$ cat config.mk
export PLATFORM = ihp-sg13g2
export DESIGN_NAME = fusion_accumulator
export DESIGN_NICKNAME = d
export VERILOG_FILES = /design/src/rtl/fusion_accumulator.sv
export SDC_FILE = /design/constraint.sdc
export NUM_CORES = 1
export LEC_CHECK = 0
export BUFFER_PORTS_ARGS = -buffer_cell sg13g2_buf_2
export CORE_UTILIZATION = 30
export CTS_CLUSTER_DIAMETER = 30
export CTS_CLUSTER_SIZE = 7
export DETAILED_ROUTE_END_ITERATION = 6
export MAX_ROUTING_LAYER = Metal4
export SYNTH_ARGS = -nofsm -noshare
export SYNTH_HDL_FRONTEND = slang
export SYNTH_SLANG_ARGS = --single-unit
export TNS_END_PERCENT = 50
$ cat constraint.sdc
create_clock -name clk -period 5.2 [get_ports clk]
set_clock_uncertainty 0.1 [all_clocks]
set_input_delay 0.52 -clock clk [delete_from_list [all_inputs] [get_ports clk]]
set_output_delay 0.52 -clock clk [all_outputs]
set_load 0.01 [all_outputs]
$ cat src/rtl/fusion_accumulator.sv
// Per-lane dot-product accumulator for quarter-unit product words.
// Define FUSION_ACC_SAT_EN for saturating lane adds and a sticky out_sat flag.
module fusion_accumulator #(
  parameter int ACC_W = 24,
  parameter int CNT_W = 12
) (
  input  logic                 clk,
  input  logic                 reset,
  input  logic                 in_valid,
  output logic                 in_ready,
  input  logic [15:0]          in_data,
  input  logic                 in_last,
  input  logic [1:0]           mode,
  input  logic                 is_signed,
  input  logic                 flush,
  output logic                 out_valid,
  input  logic                 out_ready,
  output logic [4*ACC_W-1:0]   out_acc,
  output logic [CNT_W-1:0]     out_count,
  output logic                 out_sat
);

  typedef enum logic [1:0] {IDLE, ACCUM, DONE} state_e;

  state_e                    state_q, state_d;
  logic [1:0]                mode_q, mode_d;
  logic                      sgn_q, sgn_d;
  logic [3:0][ACC_W-1:0]     acc_q, acc_d;
  logic [CNT_W-1:0]          cnt_q, cnt_d;

  logic [1:0]                cur_mode;
  logic                      cur_sgn;
  logic                      accept;
  logic [3:0][ACC_W-1:0]     ext;
  logic [3:0][ACC_W-1:0]     sum;
  logic [3:0]                ovf;

  // The first beat decodes with the live controls; later beats use the latched ones.
  assign cur_mode = (state_q == IDLE) ? mode : mode_q;
  assign cur_sgn  = (state_q == IDLE) ? is_signed : sgn_q;

  assign in_ready = !reset &&
                    ((state_q == IDLE && mode != 2'b11) ||
                     state_q == ACCUM);
  assign accept   = in_valid && in_ready &&
                    !(state_q == ACCUM && flush);

  always_comb begin
    ext = '0;
    unique case (cur_mode)
      2'b00: begin
        for (int k = 0; k < 4; k++) begin
          ext[k] = cur_sgn ? ACC_W'($signed(in_data[4*k +: 4]))
                           : ACC_W'(in_data[4*k +: 4]);
        end
      end
      2'b01: begin
        for (int k = 0; k < 2; k++) begin
          ext[k] = cur_sgn ? ACC_W'($signed(in_data[8*k +: 8]))
                           : ACC_W'(in_data[8*k +: 8]);
        end
      end
      2'b10: begin
        ext[0] = cur_sgn ? ACC_W'($signed(in_data))
                         : ACC_W'(in_data);
      end
      default: ext = '0;
    endcase
  end

`ifdef FUSION_ACC_SAT_EN
  logic [3:0][ACC_W:0] raw;
  logic                sat_q, sat_d;

  always_comb begin
    raw = '0;
    sum = '0;
    ovf = '0;
    for (int k = 0; k < 4; k++) begin
      raw[k] = {1'b0, acc_q[k]} + {1'b0, ext[k]};
      sum[k] = raw[k][ACC_W-1:0];
      if (sgn_q) begin
        if (acc_q[k][ACC_W-1] == ext[k][ACC_W-1] &&
            raw[k][ACC_W-1] != acc_q[k][ACC_W-1]) begin
          ovf[k] = 1'b1;
          sum[k] = acc_q[k][ACC_W-1] ? {1'b1, {(ACC_W-1){1'b0}}}
                                     : {1'b0, {(ACC_W-1){1'b1}}};
        end
      end else if (raw[k][ACC_W]) begin
        ovf[k] = 1'b1;
        sum[k] = '1;
      end
    end
  end

  always_comb begin
    sat_d = sat_q;
    if (state_q == IDLE && accept) begin
      sat_d = 1'b0;
    end else if (state_q == ACCUM && flush) begin
      sat_d = 1'b0;
    end else if (state_q == ACCUM && accept) begin
      sat_d = sat_q | (|ovf);
    end
  end

  always_ff @(posedge clk) begin
    if (reset) sat_q <= 1'b0;
    else       sat_q <= sat_d;
  end

  assign out_sat = sat_q;
`else
  always_comb begin
    ovf = '0;
    for (int k = 0; k < 4; k++) begin
      sum[k] = acc_q[k] + ext[k];
    end
  end

  assign out_sat = 1'b0;
`endif

  always_comb begin
    state_d = state_q;
    mode_d  = mode_q;
    sgn_d   = sgn_q;
    acc_d   = acc_q;
    cnt_d   = cnt_q;
    unique case (state_q)
      IDLE: begin
        if (accept) begin
          mode_d  = mode;
          sgn_d   = is_signed;
          acc_d   = ext;
          cnt_d   = CNT_W'(1);
          state_d = in_last ? DONE : ACCUM;
        end
      end
      ACCUM: begin
        if (flush) begin
          acc_d   = '0;
          cnt_d   = '0;
          state_d = IDLE;
        end else if (accept) begin
          acc_d   = sum;
          cnt_d   = (cnt_q == '1) ? cnt_q : cnt_q + CNT_W'(1);
          if (in_last) state_d = DONE;
        end
      end
      DONE: begin
        if (out_ready) state_d = IDLE;
      end
      default: state_d = IDLE;
    endcase
  end

  always_ff @(posedge clk) begin
    if (reset) begin
      state_q <= IDLE;
      mode_q  <= 2'b00;
      sgn_q   <= 1'b0;
      acc_q   <= '0;
      cnt_q   <= '0;
    end else begin
      state_q <= state_d;
      mode_q  <= mode_d;
      sgn_q   <= sgn_d;
      acc_q   <= acc_d;
      cnt_q   <= cnt_d;
    end
  end

  assign out_valid = (state_q == DONE);
  assign out_acc   = acc_q;
  assign out_count = cnt_q;

endmodule

Word-level counts from Yosys, hierarchy flattened

Index checks and enable logic that the tools add are counted.

Bits in registers: 113
Output and inout port bits: 111

Add/sub/neg operators: 5
Equality and inequality tests: 11
Mux-type cells: 28
Reductions and logical operators: 15

Operator list:

| cell                    | number |
|---|---|
| $mux W96                | 3 |
| $pmux W96 S2            | 1 |
| $mux W24                | 7 |
| $add A24 B24 Y24        | 4 |
| $pmux W24 S3            | 1 |
| $mux W12                | 4 |
| $mux W48                | 1 |
| $pmux W24 S2            | 1 |
| $pmux W12 S2            | 1 |
| $mux W2                 | 7 |
| $add A12 B1 Y12 const B | 1 |
| $eq A12 B12 Y1 const B  | 1 |
| $ne A3 B3 Y1 const B    | 3 |
| $reduce_and A4 Y1       | 2 |
| $pmux W2 S3             | 1 |
| $logic_and A1 B1 Y1     | 5 |
| $eq A2 B1 Y1 const B    | 2 |
| $eq A2 B2 Y1 const B    | 2 |
| $logic_not A2 Y1        | 2 |
| $ne A2 B2 Y1 const B    | 2 |
| $reduce_and A3 Y1       | 1 |
| $logic_not A1 Y1        | 2 |
| $ne A2 B1 Y1 const B    | 1 |
| $reduce_and A2 Y1       | 1 |
| 3 further kinds         | 3 |

Logic depth before layout (Yosys ltp)

Gate-level depths: netlist (run 1).

Word-level depth: 9
Depth in mapped cells: 19
Depth with buffers taken out: 12

Least setup slack after synthesis (run 1)

OpenSTA, ideal clock, no wires.

Path kind: input to register
Start: input mode[0]
End: register acc_q (netlist bit out_acc[45])
Data arrival time: 2.416 ns
Required time: 4.977 ns
Slack: 2.562 ns
Stages on the path: 18
Buffers on the path: 6
Cells stage by stage: buf_8 nor2_1 mux2_2 buf_8 a22oi_1 buf_4 o21ai_1 a221oi_1 buf_4 o21ai_1 buf_4 a22oi_1 nor3_2 and4_1 buf_8 a22oi_1 a21o_1 a21oi_2

Cells in the longest elaborated chain, start to end: 8
Elaborated cells between the ends (all ways): 18
Those cells by class: add/sub (1); eq/ne (4); mux (6); reduce/logical (7)

RTL lines:

| element                                                                  | RTL line | text |
|---|---|---|
| start: declaration                                                       | 13       | `input logic [1:0] mode,` |
| parallel branches: the longest is 8 deep, another holds $add A24 B24 Y24 | --       |  |
| end signal: assignment                                                   | 163      | `acc_q <= '0;` |
| end signal: assignment                                                   | 169      | `acc_q <= acc_d;` |
| end: declaration                                                         | 28       | `logic [3:0][ACC_W-1:0] acc_q, acc_d;` |

Parallel ways; which one is timed is not known. The select of a mux whose other input is x is not followed.
A chain may end at the register's enable or synchronous reset.

Final worst setup path (run 1)

Start: register state_q[1]
End: register acc_q (netlist bit out_acc[34])

Cells in the longest elaborated chain, start to end: 8
Elaborated cells between the ends (all ways): 25
Those cells by class: add/sub (1); eq/ne (4); mux (9); reduce/logical (11)

RTL lines:

| element                                                 | RTL line | text |
|---|---|---|
| start: declaration                                      | 25       | `state_e state_q, state_d;` |
| start signal: assignment                                | 166      | `state_q <= state_d;` |
| $logic_not A2 Y1                                        | --       |  |
| $mux W2, or another cell as far along                   | 39       | `assign cur_mode = (state_q == IDLE) ? mode : mode_q;` |
| $eq A2 B1 Y1, or another cell as far along              | 50       | `unique case (cur_mode)` |
| $pmux W24 S2 or $logic_and A1 B1 Y1 (tied branches)     | 50, 42   |  |
| $add A24 B24 Y24 or $logic_and A1 B1 Y1 (tied branches) | 117, 45  |  |
| $mux W96 or $logic_and A1 B1 Y1 (tied branches)         | 145, 45  |  |
| $mux W96, or another cell as far along                  | 141      | `if (flush) begin` |
| $pmux W96 S2 or $reduce_and A3 Y1 (tied branches)       | --       |  |

Parallel ways exist; a longest one is shown, timed or not. The select of a mux whose other input is x is not followed.

==> impl_metrics.tcl, run 1 <==
set metrics [dict create \
    reg2reg_to "out_acc[34]" \
    ys_ff_latch 113 \
    hold_buffers 0 \
    overflow 0 \
    p_per_area_nw_per_um2 144.6 \
    h-tree-depth 5 \
    power.leakage_uw 2.572 \
    routed_wl_um 47860 \
    die_area_um2 80900 \
    netlist_instances 1457 \
    r2r_cells 14 \
    rsz0062_at_grt "false" \
    drt-initial-drc-count 737 \
    r2r_setup_slack_ns 1.97 \
    holdPathStages 2 \
    timing.final.crit_share 0.6213 \
    drv_slew 0 \
    n_antenna_cell 0 \
    critPathLaunch "state_q[1]" \
    drive_gt1_frac 0.1190 \
    setup_viol 0 \
    min_path_type "flop to flop" \
    post-route-drc-count 0 \
    fmax_ghz 0.3095 \
    final.setup.worst_slack_ns 1.969 \
    wl_per_cell_um 27.92 \
    cts_setup_buffers 0 \
    cts_buffers 49 \
    tritoncts "done" \
    crit_type "flop to flop" \
    initial_core_util 0.3049 \
    cp_data_required_time_ns 5.33 \
    tightest_slew_ns 0.4821 \
    io_pins 136 \
    max-vdd-ir-drop_mv 4.149 \
    r2r_start "state_q[1]" \
    cts.path.max_buffers 3 \
    place.gp.congestion 0.6387 \
    arrival_ns 3.36 \
    grt_pass1_vias 10600 \
    synth.avg_cell_area_um2 12.81 \
    postLayoutCoreUtil 0.3503 \
    yosysTopAreaCell "dfrbpq_1" \
    chipHeight_um 284.4 \
    max_slew_margin 0.8077 \
    num_vias 11040 \
    hp-start "out_acc[47]" \
    antenna_found_initial 0 \
    worstSetupStartpointType "flop" \
    path_max_fanout 8 \
    cp-end-kind "flop" \
    fin_area_um2 21440 \
    clkTransAtPathRegs_ns 0.03 \
    ys_seq_area_frac 0.2966 \
    final_cells 1714 \
    yosys.area.top_type_share 0.2966 \
    grt_max_degree 17 \
    post_cts_resize_count 0 \
    yosysUniqueCellTypes 40 \
    fin_crit_ns 3.231 \
    dp_slack_ns 1.923 \
    synthTopCellsByArea "dfrbpq_1 (30%), o21ai_1 (8.5%), nor2_1 (6.1%)" \
    post-dp-hpwl_um 37460 \
    fin_nets 1726 \
    maxCapViolCount 0 \
    antenna_left 0 \
    worstHoldEndpoint "out_acc[47]" \
    area.growth.synth_to_final_pct 14.89 \
    cts-root-buf "buf_8" \
    track_usage 0.1056 \
    dp.cells 1650 \
    fp.dieW_um 284.4 \
    port_buffers 134 \
    cts_num_sinks 113 \
    ys_warn_count 1 \
    fill_cells 4077 \
    tap_cells 0 \
    status "complete, but fails checks" \
    grt_pass1_wl_um 73080 \
    fp.coreArea_um2 61210 \
    synth_ff_type "dfrbpq_1" \
    rows 65 \
    fin_tns_setup_ns 0 \
    drt_first_pass_iters 5 \
    clk_latency_ns 0.37 \
    viasPerCell 6.441 \
    violations "fanout limit" \
    drv_fanout 1 \
    synthesis.area_um2 18660 \
    hold_viol 0 \
    place_area_um2 19860 \
]
## metrics by stage
step                hold WS (ns)  total power, uW
finish                    0.2039             3100
global route              0.2227             3227
CTS                       0.2068             3109
detailed placement        0.1988             1782
global placement          0.1934             1771
floorplan                 0.2003             1651
## sequential cells by signal, indices dropped and copies added, names as in the netlist
signal	count
sgn_q	1
state_q	2
out_count	12
out_acc	96
mode_q	2
## power by group
| group | total (uW) | internal, uW | switching [uW] |
|---|---|---|---|
| clock | 1330 | 920 | 404 |
| sequential | 1310 | 1260 | 53.4 |
| combinational | 464 | 173 | 291 |
| total | 3100 | 2350 | 748 |
## cell usage in the layout, fill, tap and decap left out, types with 2 or more instances in the layout
cell type    n
a21oi_2      7
mux2_2       5
or2_1       20
and2_1      43
and3_1      14
buf_8       33
nor4_1      19
or3_1       10
xnor2_1     31
nor3_1      62
dfrbpq_1   113
nand2_1    107
nand4_1     25
nand2b_1    20
buf_1      111
nor2_1     158
and4_1       6
nor3_2       3
mux2_1      36
o21ai_1    175
xor2_1       9
a22oi_1     60
inv_1       79
a21o_1      53
a21oi_1    125
nor2b_1     19
nand3b_1    14
or4_1        4
tiehi      113
a221oi_1    45
buf_2      134
nor2_2       2
nand3_1     38
buf_16      16
## layout make-up
type	instances	area, um^2	area share
Multi-Input combinational cell	1113	11120	0.5185
Clock buffer	49	1504	0.07014
Sequential cell	113	5536	0.2581
Tie cell	114	827.4	0.03858
Timing Repair Buffer	245	2021	0.09425
Clock inverter	15	81.65	0.003807
Inverter	65	355.6	0.01658
## critical path: stages (launching register included)
cell and delay, ns:
dfrbpq_1 0.24, nor2_2 0.19, buf_1 0.19, mux2_2 0.22
buf_1 0.15, a22oi_1 0.21, o21ai_1 0.14, a221oi_1 0.32
o21ai_1 0.29, a21oi_1 0.21, o21ai_1 0.23, nor3_2 0.21
mux2_1 0.17, o21ai_1 0.07, a221oi_1 0.16
## cells in the mapped netlist, types with 10 or more instances
cell type and instances:
nand4_1 25, nand2b_1 20, o21ai_1 175, nand3_1 38, nor3_1 62, xnor2_1 31
buf_1 121, and2_1 43, nor2_1 158, or2_1 20, nor4_1 19, a22oi_1 60
and3_1 14, a21oi_1 125, a221oi_1 45, buf_4 15, a21o_1 53, buf_8 15
or3_1 10, nor2b_1 19, mux2_1 36, dfrbpq_1 113, nand3b_1 14, inv_1 64
nand2_1 107, buf_2 11
## logic make-up after synthesis
logic type	Yosys count	share of synthesized area
buffers and inverters	229	0.1069
multiplexers	41	0.04035
other	2	0.0007778
AO/OA/AOI/OAI	465	0.2572
AND/OR/NAND/NOR	567	0.2670
XOR/XNOR	40	0.03111
flip-flops	113	0.2966
## worst max path at each step
stage,endpoint,cells past startpoint
2_1_floorplan,out_acc[45],18
3_3_place_gp,out_acc[45],14
3_5_place_dp,out_acc[32],14
4_1_cts,out_acc[34],14
5_1_grt,out_acc[34],14
6_report,out_acc[34],14
## metal layers
| metal | vias up | GRT usage | wire length, um |
|---|---|---|---|
| Metal2 | 5095 | 0.1949 | 25300 |
| Metal1 | 5600 | - | - |
| Metal3 | 345 | 0.1182 | 20670 |
| Metal4 | 0 | 0.0004240 | 1882 |
| Metal5 | - | - | 0 |
Note: power is estimated with default switching activity, not from simulation.
==> run 2: changes to the inputs <==
--- a/config.mk
+++ b/config.mk
@@ -5,6 +5,7 @@
 export SDC_FILE = /design/constraint.sdc
 export NUM_CORES = 1
 export LEC_CHECK = 0
+export ABC_AREA = 1
 export BUFFER_PORTS_ARGS = -buffer_cell sg13g2_buf_2
 export CORE_UTILIZATION = 30
 export CTS_CLUSTER_DIAMETER = 30
==> constraint.sdc (replaced) <==
create_clock -name clk -period 3 [get_ports clk]
set_clock_uncertainty 0.1 [all_clocks]
set_input_delay 0.3 -clock clk [delete_from_list [all_inputs] [get_ports clk]]
set_output_delay 0.3 -clock clk [all_outputs]
set_load 0.01 [all_outputs]
==> impl_metrics.tcl, run 2 <==
set metrics [dict create \
    maxCapViolCount 0 \
    drv_slew 0 \
    post-dp-hpwl_um 31730 \
    fin_hold_ws_ns 0.05691 \
    place.gp.congestion 0.6356 \
    num_vias 10230 \
    fin_area_um2 21030 \
    synth.avg_cell_area_um2 12.31 \
    final_common_cell "buf_1" \
    fin_crit_ns 3.000 \
    routed_wl_um 40830 \
    use_metal3 0.1274 \
    grt_max_degree 17 \
    area.growth.synth_to_final_pct 31.29 \
    yosys.area.top_type_share 0.3455 \
    rows 60 \
    initial_core_util 0.3066 \
    h-tree-depth 5 \
    cts.path.max_buffers 3 \
    metal4_usage 0.0004865 \
    synth_most_common_cell "inv_1" \
    drive_gt1_frac 0.1596 \
    critPathTopFamily "simple AND/OR/NAND/NOR gates" \
    cts_num_sinks 113 \
    antenna_found_initial 0 \
    setup_viol 0 \
    fin_nets 1791 \
    netlist_instances 1301 \
    ys_seq_area_frac 0.3455 \
    yosysUniqueCellTypes 31 \
    synthTopCellsByArea "dfrbpq_1 (35%), a21oi_1 (10%), o21ai_1 (8.8%)" \
    overflow 0 \
    max_slew_margin 0.8463 \
    layout_common_cells "buf_1 (209), inv_1 (204), a21oi_1 (178), o21ai_1 (156), buf_2 (150)" \
    final_cells 1779 \
    arrival_ns 3.14 \
    place_area_um2 18960 \
    fp.dieW_um 266.1 \
    power.leakage_uw 2.045 \
    n_antenna_cell 0 \
    violations "fanout limit" \
    post-route-drc-count 0 \
    yosysTopAreaCell "dfrbpq_1" \
    slowest_stage "dfrbpq_2" \
    hold_buffers 0 \
    top_usage_layer "Metal2" \
    p_int_uw 4292 \
    p_seq_frac 0.415 \
    track_usage 0.1026 \
    tap_cells 0 \
    min_path_type "input pin to flop" \
    synth_ff_type "dfrbpq_1" \
    rsz0062_at_grt "true" \
    drt-initial-drc-count 595 \
    cp_data_required_time_ns 3.14 \
    cts_buffers 49 \
    grt_pass1_wl_um 62910 \
    ys_ff_latch 113 \
    grt_pass1_vias 9977 \
    wl_per_cell_um 22.95 \
    p_per_area_nw_per_um2 274.1 \
    dp.cells 1672 \
    power.switching_uw 1471 \
    worstSetupStartpointType "flop" \
    hold_viol 0 \
    ys_warn_count 1 \
    path_max_fanout 7 \
    grt_use_metal2 0.1738 \
    fp.coreArea_um2 52250 \
    antenna_left 0 \
    crit_top_cell "nand3_1" \
    tritoncts "done" \
    slowest_delay_ns 0.19 \
    tightest_slew_ns 0.3853 \
    cp-end-kind "flop" \
    chipHeight_um 266.1 \
    path_buf_inv 3 \
    viasPerCell 5.751 \
    die_area_um2 70800 \
    p_clk_frac 0.392 \
    port_buffers 134 \
    drt_first_pass_iters 4 \
    drv_fanout 1 \
    clkTransAtPathRegs_ns 0.03 \
    cts-root-buf "buf_8" \
    p_sw_frac 0.2551 \
    fin_tns_setup_ns 0 \
    final.setup.worst_slack_ns 0.0001832 \
    timing.final.crit_share 0.9999 \
    status "complete, but fails checks" \
    comb_power_share 0.193 \
    fmax_ghz 0.3334 \
    synth_commonest_cells "inv_1 (193), a21oi_1 (185), o21ai_1 (156), nand2_1 (119), nor2_1 (117)" \
    clk_latency_ns 0.37 \
    crit_type "flop to flop" \
    synthesis.area_um2 16020 \
    largest_reg_flops 96 \
    io_pins 136 \
    dp_slack_ns -0.1261 \
    max-vdd-ir-drop_mv 5.079 \
]
-- run 2: area by class of cell --
class	instances	area, um^2
fillers	3410	31220
repair buffers	363	2954
clock buffers	49	1504
flip-flops and latches	113	5539
multi-input cells	927	9019
tie cells	114	827.4
clock inverters	15	81.65
inverters	198	1109
-- run 2: metal layers --
metal   vias up  wire, um
Metal1     5352         -
Metal2     4576     20360
Metal3      303     18840
Metal4        0      1629
Metal5        -         0
-- run 2: power by group through the flow --
| stage | clock (uW) | sequential, uW | combinational [uW] |
|---|---|---|---|
| floorplan | 0 | 2410 | 652 |
| global placement | 0 | 2410 | 1050 |
| detailed placement | 0 | 2410 | 1070 |
| CTS | 2290 | 2400 | 1080 |
| global route | 2390 | 2410 | 1250 |
| finish | 2260 | 2390 | 1110 |
-- run 2: worst reg2reg max path: cells and delay by family, from the launching register on --
family	cells	stage delay, ns
buffers and inverters	3	0.21
flip-flops	1	0.19
XOR/XNOR	1	0.14
AO/OA/AOI/OAI	3	0.33
AND/OR/NAND/NOR	23	1.92
-- run 2: what timing repair did --
action	in CTS	in global routing
resized for setup	0	49
setup buffers	2	42
pin swaps	2	38
endpoints found under the setup margin	6	31
-- run 2: metrics by stage --
stage,total power [uW],utilization
2_1_floorplan,3058,-
3_3_place_gp,3457,0.3628
3_5_place_dp,3481,0.3628
4_1_cts,5771,0.3937
5_1_grt,6051,0.4025
6_report,5765,0.4025
-- run 2: cell families after synthesis --
logic type / Yosys count / share of synthesized area
flops: 113 / 0.3455
compound gates: 417 / 0.2606
buf+inv: 259 / 0.09842
simple gates: 453 / 0.2429
other cells: 2 / 0.0009060
xor+xnor: 57 / 0.05164
-- run 2: final timing paths --
| path | start | end | slack, ns | depth (start not counted) |
|---|---|---|---|---|
| setup / recovery | state_q[1] | out_acc[23] | 0.0002 | 30 |
| hold / removal | reset | out_acc[29] | 0.06 | 2 |
| hold reg to reg | mode_q[1] | mode_q[1] | 0.19 | 2 |
| setup reg to reg | state_q[1] | out_acc[23] | 0.0002 | 30 |
==> run 3: changes to the inputs <==
--- a/config.mk
+++ b/config.mk
@@ -6,12 +6,13 @@
 export NUM_CORES = 1
 export LEC_CHECK = 0
 export ABC_AREA = 1
-export BUFFER_PORTS_ARGS = -buffer_cell sg13g2_buf_2
+export BUFFER_PORTS_ARGS = -buffer_cell sg13g2_buf_4
 export CORE_UTILIZATION = 30
 export CTS_CLUSTER_DIAMETER = 30
 export CTS_CLUSTER_SIZE = 7
 export DETAILED_ROUTE_END_ITERATION = 6
 export MAX_ROUTING_LAYER = Metal4
+export RECOVER_POWER = 50
 export SYNTH_ARGS = -nofsm -noshare
 export SYNTH_HDL_FRONTEND = slang
 export SYNTH_SLANG_ARGS = --single-unit
==> impl_metrics.tcl, run 3 (synthesis gave the netlist of run 2 again) <==
set metrics [dict create \
    io_pins 136 \
    clkTransAtPathRegs_ns 0.02 \
    maxCapViolCount 0 \
    rsz0062_at_grt "true" \
    worstSetupStartpointType "flop" \
    hp-start "is_signed" \
    holdPathStages 3 \
    min_path_type "input pin to flop" \
    r2r_setup_slack_ns -0.08 \
    fin_crit_ns 3.079 \
    final_cells 1757 \
    r2r_cells 33 \
    timing.final.crit_share 1.026 \
    antenna_left 0 \
    fin_nets 1769 \
    r2r_start "state_q[0]" \
    cts_buffers 49 \
    tritoncts "done" \
    cp-end-kind "flop" \
    fp.dieW_um 266.1 \
    fp.coreArea_um2 52250 \
    crit_top_cell "nand2_2" \
    setup_viol 3 \
    slowest_delay_ns 0.20 \
    dp.cells 1652 \
    grt_pass1_wl_um 62860 \
    post-dp-hpwl_um 32170 \
    critPathTopFamily "simple AND/OR/NAND/NOR gates" \
    cts_num_sinks 113 \
    power.leakage_uw 2.030 \
    fmax_ghz 0.3248 \
    max-vdd-ir-drop_mv 7.152 \
    grt_max_degree 17 \
    hold_buffers 0 \
    fin_tns_setup_ns -0.1994 \
    rows 60 \
    n_antenna_cell 0 \
    chipHeight_um 266.1 \
    power.total_uw 5768 \
    violations "fanout limit, setup timing" \
    p_per_area_nw_per_um2 271.7 \
    largest_reg_flops 96 \
    reg2reg_to "out_acc[45]" \
    port_buffers 134 \
    drive_gt1_frac 0.09732 \
    critPathLaunch "state_q[0]" \
    place.gp.congestion 0.6413 \
    hold_viol 0 \
    wl_per_cell_um 23.26 \
    post-route-drc-count 0 \
    area.growth.synth_to_final_pct 32.54 \
    layout_common_cells "buf_1 (236), inv_1 (207), a21oi_1 (180), o21ai_1 (156), nor2_1 (115)" \
    max_slew_margin 0.8556 \
    drv_fanout 1 \
    initial_core_util 0.3066 \
    num_vias 10170 \
    h-tree-depth 5 \
    overflow 0 \
    cts-root-buf "buf_8" \
    postLayoutCoreUtil 0.4064 \
    worstHoldEndpoint "sgn_q" \
    track_usage 0.1033 \
    grt_pass1_vias 9837 \
    final_common_cell "buf_1" \
    routed_wl_um 40870 \
    status "complete, but fails checks" \
    drt_first_pass_iters 5 \
    drv_slew 0 \
    die_area_um2 70800 \
    viasPerCell 5.791 \
    clk_latency_ns 0.37 \
    tightest_slew_ns 0.3622 \
    drt-initial-drc-count 759 \
    arrival_ns 3.22 \
    cts.path.max_buffers 3 \
    slowest_stage "dfrbpq_2" \
    cp_data_required_time_ns 3.14 \
    path_max_fanout 5 \
    path_buf_inv 7 \
    tap_cells 0 \
    crit_type "flop to flop" \
    antenna_found_initial 0 \
    final.setup.worst_slack_ns -0.07918 \
]
==> run 3: changes by cell type in the layout (fill, tap and decap cells not counted), moves of 2 or more <==
cell / previous run / this run
buf_4: 2 / 41
buf_1: 209 / 236
nand2_1: 98 / 105
a21oi_1: 178 / 180
buf_2: 150 / 10
a21oi_2: 9 / 7
inv_2: 7 / 4
nand2_2: 49 / 42
inv_1: 204 / 207
dlygate4sd2_1: 0 / 53
==> run 3: area by class of cell <==
class                           count  area [um^2]
Multi-Input combinational cell    927         8987
Timing Repair Buffer              341         3192
Clock buffer                       49         1504
Tie cell                          114        827.4
Fill cell                        3383        31020
Sequential cell                   113         5539
Clock inverter                     15        81.65
Inverter                          198         1103
==> run 3: metal layers <==
metal,vias to the layer above,global-route usage,routed length (um)
Metal3,252,0.1224,18280
Metal2,4605,0.1821,21340
Metal5,-,-,0
Metal4,0,0.0006689,1254
Metal1,5317,-,-
==> run 3: how the worst max path moves through the flow <==
stage	end	slack, ns	cells after the start
detailed placement	out_acc[22]	-0.07	34
global route	out_acc[47]	-0.30	32
floorplan	out_acc[70]	0.20	30
global placement	out_acc[94]	-0.02	30
finish	out_acc[45]	-0.08	33
CTS	out_acc[22]	0.005	35
==> run 3: repair_timing <==
| action | in CTS | in global routing |
|---|---|---|
| setup buffers | 1 | 40 |
| resized for setup | 1 | 32 |
| setup endpoints to repair | 5 | 33 |
| pin swaps | 1 | 27 |
| hold endpoints to repair | 0 | 0 |
==> run 3: report_power, final <==
group | total (uW) | internal (uW) | switching, uW
Clock | 2260 | 1590 | 662
Combinational | 1120 | 434 | 682
Sequential | 2390 | 2280 | 118
Total | 5770 | 4300 | 1460
==> run 3: worst register-to-register path: cells and delay by family, from the launching register on <==
family                 cells  stage delay (ns)
buffers and inverters      7             0.54
AO/OA/AOI/OAI              6             0.57
flip-flops                 1             0.20
AND/OR/NAND/NOR           20             1.55
==> run 3: metrics by stage <==
stage          cell area [um^2]  hold WS [ns]  worst slack (ns)
3_3_place_gp              19530        0.1791          -0.01781
6_report                  21230       0.04845          -0.07918
4_1_cts                   21120       0.01753          0.004686
3_5_place_dp              19530        0.1829          -0.07221
2_1_floorplan             16830        0.1662            0.1987
5_1_grt                   21230       0.01302           -0.2975
